[config.mk]
export PLATFORM = ihp-sg13g2
export DESIGN_NAME = router_ctrl_fsm_np
export DESIGN_NICKNAME = d
export VERILOG_FILES = /design/src/rtl/router_ctrl_fsm_np.sv
export SDC_FILE = /design/constraint.sdc
export NUM_CORES = 1
export LEC_CHECK = 0
export ABC_CLOCK_PERIOD_IN_PS = 1240
export BUFFER_PORTS_ARGS = -buffer_cell sg13g2_buf_2
export CAP_MARGIN = 20
export CELL_PAD_IN_SITES_DETAIL_PLACEMENT = 1
export CELL_PAD_IN_SITES_GLOBAL_PLACEMENT = 2
export CORE_UTILIZATION = 32
export CTS_BUF_LIST = sg13g2_buf_8 sg13g2_buf_16
export CTS_CLUSTER_DIAMETER = 30
export DETAILED_ROUTE_END_ITERATION = 8
export HOLD_SLACK_MARGIN = 0.15
export PLACE_DENSITY_LB_ADDON = 0.3
export SLEW_MARGIN = 20
export SYNTH_ARGS = -nofsm -noshare
export SYNTH_HDL_FRONTEND = slang
export SYNTH_SLANG_ARGS = --single-unit
export TNS_END_PERCENT = 50
[constraint.sdc]
create_clock -name clk -period 1.24 [get_ports clk]
set_input_delay 0.186 -clock clk [delete_from_list [all_inputs] [get_ports clk]]
set_output_delay 0.186 -clock clk [all_outputs]
set_load 0.005 [all_outputs]
[src/rtl/router_ctrl_fsm_np.sv]
`default_nettype none
// ============================================================================
//  Module   : router_ctrl_fsm_np
//  Brief    : Packet-router controller with registered destination, scoped
//             soft reset, bad-address drop and wait-till-empty timeout.
//  Revision : 1.0
// ============================================================================
module router_ctrl_fsm_np #(
    parameter int NUM_PORTS = 3,
    parameter int ADDR_W    = 2,
    parameter int TIMEOUT   = 30
) (
    input  logic                 clk,
    input  logic                 reset,
    input  logic                 pkt_valid,
    input  logic [ADDR_W-1:0]    data_in,
    input  logic [NUM_PORTS-1:0] fifo_empty,
    input  logic                 fifo_full,
    input  logic [NUM_PORTS-1:0] soft_reset,
    input  logic                 parity_done,
    input  logic                 low_pkt_valid,
    output logic [NUM_PORTS-1:0] dest_sel,
    output logic                 detect_add,
    output logic                 lfd_state,
    output logic                 ld_state,
    output logic                 full_state,
    output logic                 laf_state,
    output logic                 rst_int_reg,
    output logic                 drop_state,
    output logic                 write_enb_reg,
    output logic                 busy,
    output logic                 timeout_err
);

    localparam int CNT_W = (TIMEOUT > 1) ? $clog2(TIMEOUT) : 1;
    localparam logic [CNT_W-1:0] c_TMO_LAST = CNT_W'(TIMEOUT - 1);

    typedef enum logic [3:0] {
        ST_DECODE = 4'd0,
        ST_LFD    = 4'd1,
        ST_LD     = 4'd2,
        ST_FULL   = 4'd3,
        ST_LAF    = 4'd4,
        ST_LP     = 4'd5,
        ST_CPE    = 4'd6,
        ST_WAIT   = 4'd7,
        ST_DROP   = 4'd8
    } state_t;

    state_t                 r_state;
    state_t                 w_next_state;
    logic [NUM_PORTS-1:0]   r_dest;
    logic [NUM_PORTS-1:0]   w_next_dest;
    logic [CNT_W-1:0]       r_cnt;
    logic [CNT_W-1:0]       w_next_cnt;
    logic                   r_timeout_err;
    logic                   w_tmo;
    logic [NUM_PORTS-1:0]   w_onehot;
    logic                   w_addr_ok;
    logic                   w_addr_empty;
    logic                   w_dest_empty;
    logic                   w_srst_hit;

    // One-hot decode of the header address; out-of-range addresses decode to zero.
    for (genvar i = 0; i < NUM_PORTS; i++) begin : g_dec
        assign w_onehot[i] = (32'(data_in) == i);
    end

    assign w_addr_ok    = |w_onehot;
    assign w_addr_empty = |(fifo_empty & w_onehot);
    assign w_dest_empty = |(fifo_empty & r_dest);
    assign w_srst_hit   = |(soft_reset & r_dest);

    always_ff @(posedge clk or negedge reset) begin
        if (!reset) begin
            r_state       <= ST_DECODE;
            r_dest        <= '0;
            r_cnt         <= '0;
            r_timeout_err <= 1'b0;
        end else begin
            r_state       <= w_next_state;
            r_dest        <= w_next_dest;
            r_cnt         <= w_next_cnt;
            r_timeout_err <= w_tmo;
        end
    end

    always_comb begin
        w_next_state = r_state;
        w_next_dest  = r_dest;
        w_tmo        = 1'b0;
        case (r_state)
            ST_DECODE: begin
                if (pkt_valid) begin
                    if (!w_addr_ok) begin
                        w_next_state = ST_DROP;
                    end else begin
                        w_next_dest  = w_onehot;
                        w_next_state = w_addr_empty ? ST_LFD : ST_WAIT;
                    end
                end
            end
            ST_WAIT: begin
                // Empty takes priority over an expiring timeout in the same cycle.
                if (w_dest_empty) begin
                    w_next_state = ST_LFD;
                end else if ((TIMEOUT != 0) && (r_cnt == c_TMO_LAST)) begin
                    w_next_state = ST_DROP;
                    w_tmo        = 1'b1;
                end
            end
            ST_LFD:  w_next_state = ST_LD;
            ST_LD: begin
                if (fifo_full)       w_next_state = ST_FULL;
                else if (!pkt_valid) w_next_state = ST_LP;
            end
            ST_FULL: begin
                if (!fifo_full) w_next_state = ST_LAF;
            end
            ST_LAF: begin
                if (parity_done)        w_next_state = ST_DECODE;
                else if (low_pkt_valid) w_next_state = ST_LP;
                else                    w_next_state = ST_LD;
            end
            ST_LP:   w_next_state = ST_CPE;
            ST_CPE:  w_next_state = fifo_full ? ST_FULL : ST_DECODE;
            ST_DROP: begin
                if (!pkt_valid) w_next_state = ST_DECODE;
            end
            default: w_next_state = ST_DECODE;
        endcase

        if (w_srst_hit) begin
            w_next_state = ST_DECODE;
            w_tmo        = 1'b0;
        end
        if (w_next_state == ST_DECODE) begin
            w_next_dest = '0;
        end
    end

    assign w_next_cnt = ((r_state == ST_WAIT) && (w_next_state == ST_WAIT))
                      ? r_cnt + CNT_W'(1) : '0;

    assign dest_sel      = r_dest;
    assign detect_add    = (r_state == ST_DECODE);
    assign lfd_state     = (r_state == ST_LFD);
    assign ld_state      = (r_state == ST_LD);
    assign full_state    = (r_state == ST_FULL);
    assign laf_state     = (r_state == ST_LAF);
    assign rst_int_reg   = (r_state == ST_CPE);
    assign drop_state    = (r_state == ST_DROP);
    assign write_enb_reg = (r_state == ST_LD) || (r_state == ST_LP) || (r_state == ST_LAF);
    assign busy          = !((r_state == ST_DECODE) || (r_state == ST_LD) || (r_state == ST_DROP));
    assign timeout_err   = r_timeout_err;

endmodule
`default_nettype wire

# [Word level (Yosys, flattened, before mapping)]
# Index checks and enable logic that the tools add are counted.
[totals] output_inout_bits=13 elab_cells=60 latchBits=0 memories=0 input_bits=14 ramBits=0 rom_bits=0 reg_bits=13
[op_classes] n_shift=0 n_eq_ne=12 muxes=23 div_mod_pow=0 n_reduce_logical=17 mul=0 bitwise_logic=3 order_cmp=0 addsub=1
[ops] cell="4-bit 2-to-1 mux" count=9
[ops] cell="4-bit case mux with 9 select lines" count=1
[ops] cell="3-bit 2-to-1 mux" count=7
[ops] cell="4-bit by 3-bit == test with 1-bit output, second input constant" count=5
[ops] cell="3-bit OR reduction" count=4
[ops] cell="3-bit AND" count=3
[ops] cell="4-bit by 2-bit == test with 1-bit output, second input constant" count=2
[ops] cell="4-bit zero test" count=2
[ops] cell="2-bit nonzero test" count=3
[ops] cell="5-bit by 1-bit adder with 5-bit output, second input constant" count=1
[ops] cell="5-bit == test, second input constant" count=1
[ops] cell="5-bit 2-to-1 mux" count=1
[ops] cell="4-bit by 1-bit == test with 1-bit output, second input constant" count=1
[ops] cell="4-bit == test, second input constant" count=1
[ops] cell="1-bit logical OR" count=4
[ops] cell="1-bit 2-to-1 mux" count=4
[ops] cell="3-bit AND reduction" count=1
[ops] cell="2-bit by 1-bit == test with 1-bit output, second input constant" count=1
[ops] cell="2-bit == test, second input constant" count=1
[ops] cell="2-bit zero test" count=1
[ops] cell="2-bit 2-to-1 mux" count=1
[ops] cell="1-bit logical AND" count=1
[ops] cell="1-bit zero test" count=1

# [Logic depth before layout (Yosys ltp)]
# Gate-level depths: netlist of run 1.
[logic_depth] depth_word=11 mapped_depth=7

# [Least setup slack after synthesis of run 1]
# Ideal clock, no wire load.
[synth_path] kind="reg-to-reg" start="register r_cnt[0]" end="register r_dest[0] (netlist: dest_sel[0])" setup_slack_ns=0.135 required_ns=1.096 n_path_buf=0 path_stages_with_launch=6 t_arrival_ns=0.960 cell_sequence="dfrbpq_1 -> nor2b_2 -> nand4_1 -> o21ai_1 -> and4_1 -> a221oi_1"
[synth_via] elab_chain_cells=8
[synth_rtl] element="from (decl)" line="54" source="logic [CNT_W-1:0] r_cnt;"
[synth_rtl] element="from (signal assigned)" line="83" source="r_cnt <= w_next_cnt;"
[synth_rtl] element="5-bit == test (*)" line="107" source="end else if ((TIMEOUT != 0) && (r_cnt == c_TMO_LAST)) begin"
[synth_rtl] element="4-bit 2-to-1 mux (*)" line="107"
[synth_rtl] element="4-bit 2-to-1 mux (*)" line="105" source="if (w_dest_empty) begin"
[synth_rtl] element="4-bit case mux with 9 select lines (*)" line="92" source="case (r_state)"
[synth_rtl] element="4-bit 2-to-1 mux (*)" line="133" source="if (w_srst_hit) begin"
[synth_rtl] element="4-bit zero test (*)" line="137" source="if (w_next_state == ST_DECODE) begin"
[synth_rtl] element="2-bit nonzero test (no line)"
[synth_rtl] element="3-bit AND reduction (no line)"
[synth_rtl] element="to (signal assigned)" line="82" source="r_dest <= w_next_dest;"
[synth_rtl] element="to (decl)" line="52" source="logic [NUM_PORTS-1:0] r_dest;"
# Mark *: on every way between the ends. The rest lies on a longest branch, timed or not.
# A chain may end at the register's enable or synchronous reset.

# [Worst setup path after layout of run 1]
[layout_path] start="register r_cnt[0]" end="register r_dest[2] (netlist: dest_sel[2])"
# The elaborated chain is that of the path after synthesis.

==> results of run 1 <==
## worst max-delay path, cell delays in order (launching register included)
cell	delay (ps)
dfrbpq_1	180
nor2b_2	110
nand4_1	210
o21ai_1	170
and4_2	230
a221oi_1	80
## layer usage
layer   track usage [%]  vias to the layer above  share of wire [%]
Metal1                -                      480                  -
Metal5                0                        -                  0
Metal3             7.28                        0                 44
Metal4                0                        0                  0
Metal2             12.5                      402                 56
## layout by cell type, fill, tap and decap left out, types with 2 or more instances in the layout
| cell type | count |
|---|---|
| and3_1 | 2 |
| xor2_1 | 3 |
| mux2_1 | 2 |
| or2_1 | 4 |
| nand3_1 | 2 |
| nor4_1 | 3 |
| a221oi_1 | 5 |
| a21oi_1 | 10 |
| inv_1 | 5 |
| buf_8 | 4 |
| nand2b_1 | 7 |
| and4_1 | 2 |
| dfrbpq_1 | 11 |
| nor2b_2 | 2 |
| nor2_1 | 13 |
| a22oi_1 | 2 |
| nand3b_1 | 2 |
| dfrbpq_2 | 2 |
| and4_2 | 2 |
| nand2_1 | 9 |
| buf_1 | 16 |
| nor2b_1 | 2 |
| buf_2 | 26 |
| and2_1 | 5 |
| nand4_1 | 2 |
| o21ai_1 | 3 |
## cell type report
| cell class | count | area (um2) | share of cell area [%] |
|---|---|---|---|
| multi-input combinational | 86 | 882 | 44.0 |
| sequential | 13 | 640 | 32.0 |
| timing repair buffer | 43 | 376 | 18.7 |
| clock buffer | 3 | 70.8 | 3.53 |
| inverter | 5 | 29.0 | 1.45 |
| clock inverter | 1 | 5.44 | 0.272 |
## registers in the layout (all words and copies together) (netlist names)
name         count
timeout_err      1
r_state          4
r_cnt            5
dest_sel         3
## cell families after synthesis
group                  Yosys count  synth area share, %
AO/OA/AOI/OAI                   21                 14.4
XOR/XNOR                         4                 3.69
buffers and inverters            8                 3.80
flip-flops                      13                 40.4
multiplexers                     2                 2.30
AND/OR/NAND/NOR                 59                 35.4
## power by group through the flow
stage	combinational [mW]	sequential, mW	clock (mW)
6_report	0.728	0.768	0.275
4_1_cts	0.673	0.766	0.278
5_1_grt	0.820	0.784	0.292
3_3_place_gp	0.654	0.769	0
3_5_place_dp	0.672	0.770	0
2_1_floorplan	0.419	0.738	0
## stage by stage
step	hold WS, ps	TNS (ps)	area, um2	setup slack [ps]
floorplan	283	0	1570	135
global placement	331	0	1860	88.3
detailed placement	342	0	1860	17.3
CTS	276	0	1940	20.2
global route	277	-0.794	2000	-0.794
finish	275	0	2000	105
## how the worst max path moves through the flow
stage	startpoint	end	slack, ps
after CTS	r_state[2]	dest_sel[2]	20
after detailed placement	r_state[2]	dest_sel[0]	20
after floorplan	r_cnt[0]	dest_sel[0]	140
final	r_cnt[0]	dest_sel[2]	110
after global routing	r_state[1]	dest_sel[2]	-0.8
after global placement	r_state[2]	dest_sel[0]	90
## timing repair
item	in CTS	in global routing
setup endpoints to repair	0	7
hold buffers	0	0
setup buffers	0	6
resized for setup	0	5
endpoints found under the hold margin	0	0
==> flow_summary.ini, run 1 <==
[power_and_ir_drop]
seq_power_share_pct = 43.4
internal-power_mw = 1.25
switching_share_pct = 29.6
p_leak_nw = 165
switchingPower_uw = 523
power.density_nw_per_um2 = 884
peakVddDrop_uv = 3390
clkPwrFrac_pct = 15.5
total_power_mw = 1.77
comb_power_share_pct = 41.1

[run]
cap_viol_max_count = 0

[clocking]
clock_latency_ps = 130
h-tree-depth = 1
cts_tree = built
clock_path_buffers = 2
clock-sinks = 13
cts-root-buf = buf_8
clk_pin_slew_ps = 30
numCtsBuffers = 3

[synth]
ys_types = 29
syn_inst = 107
yosysSeqAreaShare_pct = 40.4
ys_top_cells_by_area = dfrbpq_1, nor2_1, a21oi_1
synth.net_count = 121
netlist_area_um2 = 1570
syn_area_per_cell_um2 = 14.7
ys_warn_count = 1
synthTopCellsByCount = dfrbpq_1, nor2_1, a21oi_1
synth_top_area_share_pct = 40.4
ys.flop_type = dfrbpq_1
synth_seq_cells = 13
synth_largest_area_cell = dfrbpq_1

[final_layout]
area_growth_pct = 27.2
nets = 166
final_core_util_pct = 42.3
num_antenna_cells = 0
drive_above_1_share_pct = 25.2
fillers = 356
instances_no_fill = 151

[routing]
vias = 882
avgViaCountPerCell = 5.84
wl_metal3_um = 1600
wl_metal4_um = 0
final_antenna_net_count = 0
remaining_drc_errors = 0
wl_per_cell_um = 24.0
metal2Wirelength_um = 2030
first_pass_iters = 3
drt_iter0_drc = 27
drt_wl_total_um = 3630

[sta]
period_needed_ps = 1130
setup-violations-final = 0
hold_viol_final = 0
skew_ps = 1.52
drv_fanout = 0
tightestPinTransition_ps = 261
drv_slew = 0
period_share_pct = 91.5
slew-limit-headroom_pct = 89.6
max_freq_ghz = 0.881

[placed_design]
dp.cells = 141
port_buffers = 26
hpwl_um = 3050
globalplace.congestion = 0.499

[floorplan]
die_h_um = 105
die_w_um = 105
nWellTaps = 0
dieArea_um2 = 11100
coreArea_um2 = 4740
ioPinCount = 27
start_util_pct = 33.3
rows = 18

[critical_path]
crit_required_ps = 1220
r2r-start = r_cnt[0]
r2r-end = dest_sel[2]
start_kind = flip-flop
critical_path_class = flip-flop to flip-flop
r2r_slack_ps = 110
critPathMaxFanout = 3
cp-end-kind = flip-flop
worst_ep_arrival_time_ps = 1120
reg2regPathDepth = 5

[grt]
grt-ovfl-total = 0
grt_pass1_wl_um = 5890
grt_usage_pct = 4.78
first_global_vias = 945
antenna_found_initial = 0
grt_max_degree = 9

[outcome]
status = finished clean

[worst_hold_path]
hold_class = input pin to async pin
Power figures use the tool's default switching activity.
==> run 2, diff against run 1 <==
CORE_MARGIN = 25   (was not set)
==> run 2 against run 1 <==
Sequential power is 0.5% higher. Clock skew is 2.3 ps higher. Via count up 2.2%. Global-route usage decreased by 0.99 points. Fmax shrank 5.3%. Critical endpoint is now dest_sel[0].
==> flow_summary.ini, run 2 (synthesized netlist as in run 1, its figures left out) <==
[sta]
hold_ws_ps = 274
tightestPinTransition_ps = 249
slew-limit-headroom_pct = 90.1
setup-violations-final = 0
drv_fanout = 0
setup_slack_ps = 41.4
period_share_pct = 96.7
max_freq_ghz = 0.834
drv_slew = 0
final.setup.tns_ps = 0
skew_ps = 3.79
period_needed_ps = 1200
hold_viol_final = 0

[critical_path]
r2r_slack_ps = 40
r2r-end = dest_sel[0]
crit_required_ps = 1230
crit_buf_inv = 1
critical_path_class = flip-flop to flip-flop
cp-end-kind = flip-flop
start_kind = flip-flop
critical_path.max_stage_delay_ps = 240
r2r-start = r_state[2]
reg2regPathDepth = 6
crit_family = simple AND/OR/NAND/NOR gates
worst_ep_arrival_time_ps = 1180
cpMostUsedCell = a221oi_1
critPathMaxFanout = 8
crit_chain = buf_2 > nor2_1 > and2_1 > a221oi_1 > and4_1 > a221oi_1
crit_path_top_delay_cell = and4_1

[final_layout]
instances_no_fill = 149
area_growth_pct = 25.3
num_antenna_cells = 0
mostFrequentLayoutCells = buf_2, nor2_1, buf_1, a21oi_1, dfrbpq_1
stdcell_area_um2 = 1970
final_core_util_pct = 41.7
largest_reg_flops = 5
nets = 164
layout_commonest_cell = buf_2
regMostFlops = r_cnt
drive_above_1_share_pct = 25.5

[clocking]
clk_pin_slew_ps = 30
numCtsBuffers = 3
cts_tree = built
cts-root-buf = buf_8
clock_latency_ps = 130
h-tree-depth = 1
clock-sinks = 13
clock_path_buffers = 2

[worst_hold_path]
hold_class = input pin to async pin

[floorplan]
rows = 18
die_h_um = 120
dieArea_um2 = 14400
die_w_um = 120
ioPinCount = 27
coreArea_um2 = 4740
nWellTaps = 0
start_util_pct = 33.3

[placed_design]
hpwl_um = 3220
post-place-ws_ps = 12.7
globalplace.congestion = 0.503
port_buffers = 26
dp.cells = 141
dpl-instance-area_um2 = 1860

[run]
cap_viol_max_count = 0

[routing]
drt_wl_total_um = 3980
drt_iter0_drc = 55
wl_per_cell_um = 26.7
remaining_drc_errors = 0
avgViaCountPerCell = 6.05
final_antenna_net_count = 0
first_pass_iters = 4
vias = 901

[grt]
busiest_layer = Metal2
grt_max_degree = 9
antenna_found_initial = 0
use_metal2_pct = 9.74
grt_use_metal4_pct = 0
grt_usage_pct = 3.79
grt_pass1_wl_um = 6180
grt-ovfl-total = 0
first_global_vias = 947
metal3_usage_pct = 5.88

[outcome]
status = finished clean

[power_and_ir_drop]
p_leak_nw = 166
power.density_nw_per_um2 = 891
peakVddDrop_uv = 4810
total_power_mw = 1.76
## run 2: worst max-delay path by stage
| stage | from | to | cells after the start | slack, ps |
|---|---|---|---|---|
| after global routing | r_state[2] | dest_sel[0] | 5 | -50 |
| final | r_state[2] | dest_sel[0] | 6 | 40 |
| after CTS | r_state[2] | dest_sel[2] | 6 | 20 |
| after detailed placement | r_state[2] | dest_sel[2] | 6 | 10 |
| after global placement | r_state[2] | dest_sel[0] | 6 | 60 |
| after floorplan | r_cnt[0] | dest_sel[0] | 5 | 140 |
## run 2: timing repair
action,in CTS,in global routing
cloned,0,0
endpoints found under the setup margin,2,7
pin swaps,0,4
resized for setup,1,3
endpoints found under the hold margin,0,0
setup buffers,0,4
hold buffers,0,0
## run 2: per-layer routing
metal	up-vias	wire [um]
Metal5	-	0
Metal4	0	39
Metal3	10	1770
Metal2	417	2170
Metal1	474	-
## run 2: worst register-to-register path, stage by stage (launching register included)
cell      delay [ps]
dfrbpq_2         220
buf_2            120
nor2_1            60
and2_1            90
a221oi_1         220
and4_1           240
a221oi_1         110
## run 2: final cells by class
cell class                 instances  area [um2]
sequential                        13         642
clock inverter                     1        5.44
timing repair buffer              41         348
inverter                           5        29.0
fill                             366        2760
clock buffer                       3        70.8
multi-input combinational         86         878
## run 2: report_power, final
part | internal (mW) | switching [mW]
Combinational | 0.353 | 0.350
Clock | 0.181 | 0.103
Sequential | 0.695 | 0.0774
Total | 1.23 | 0.531
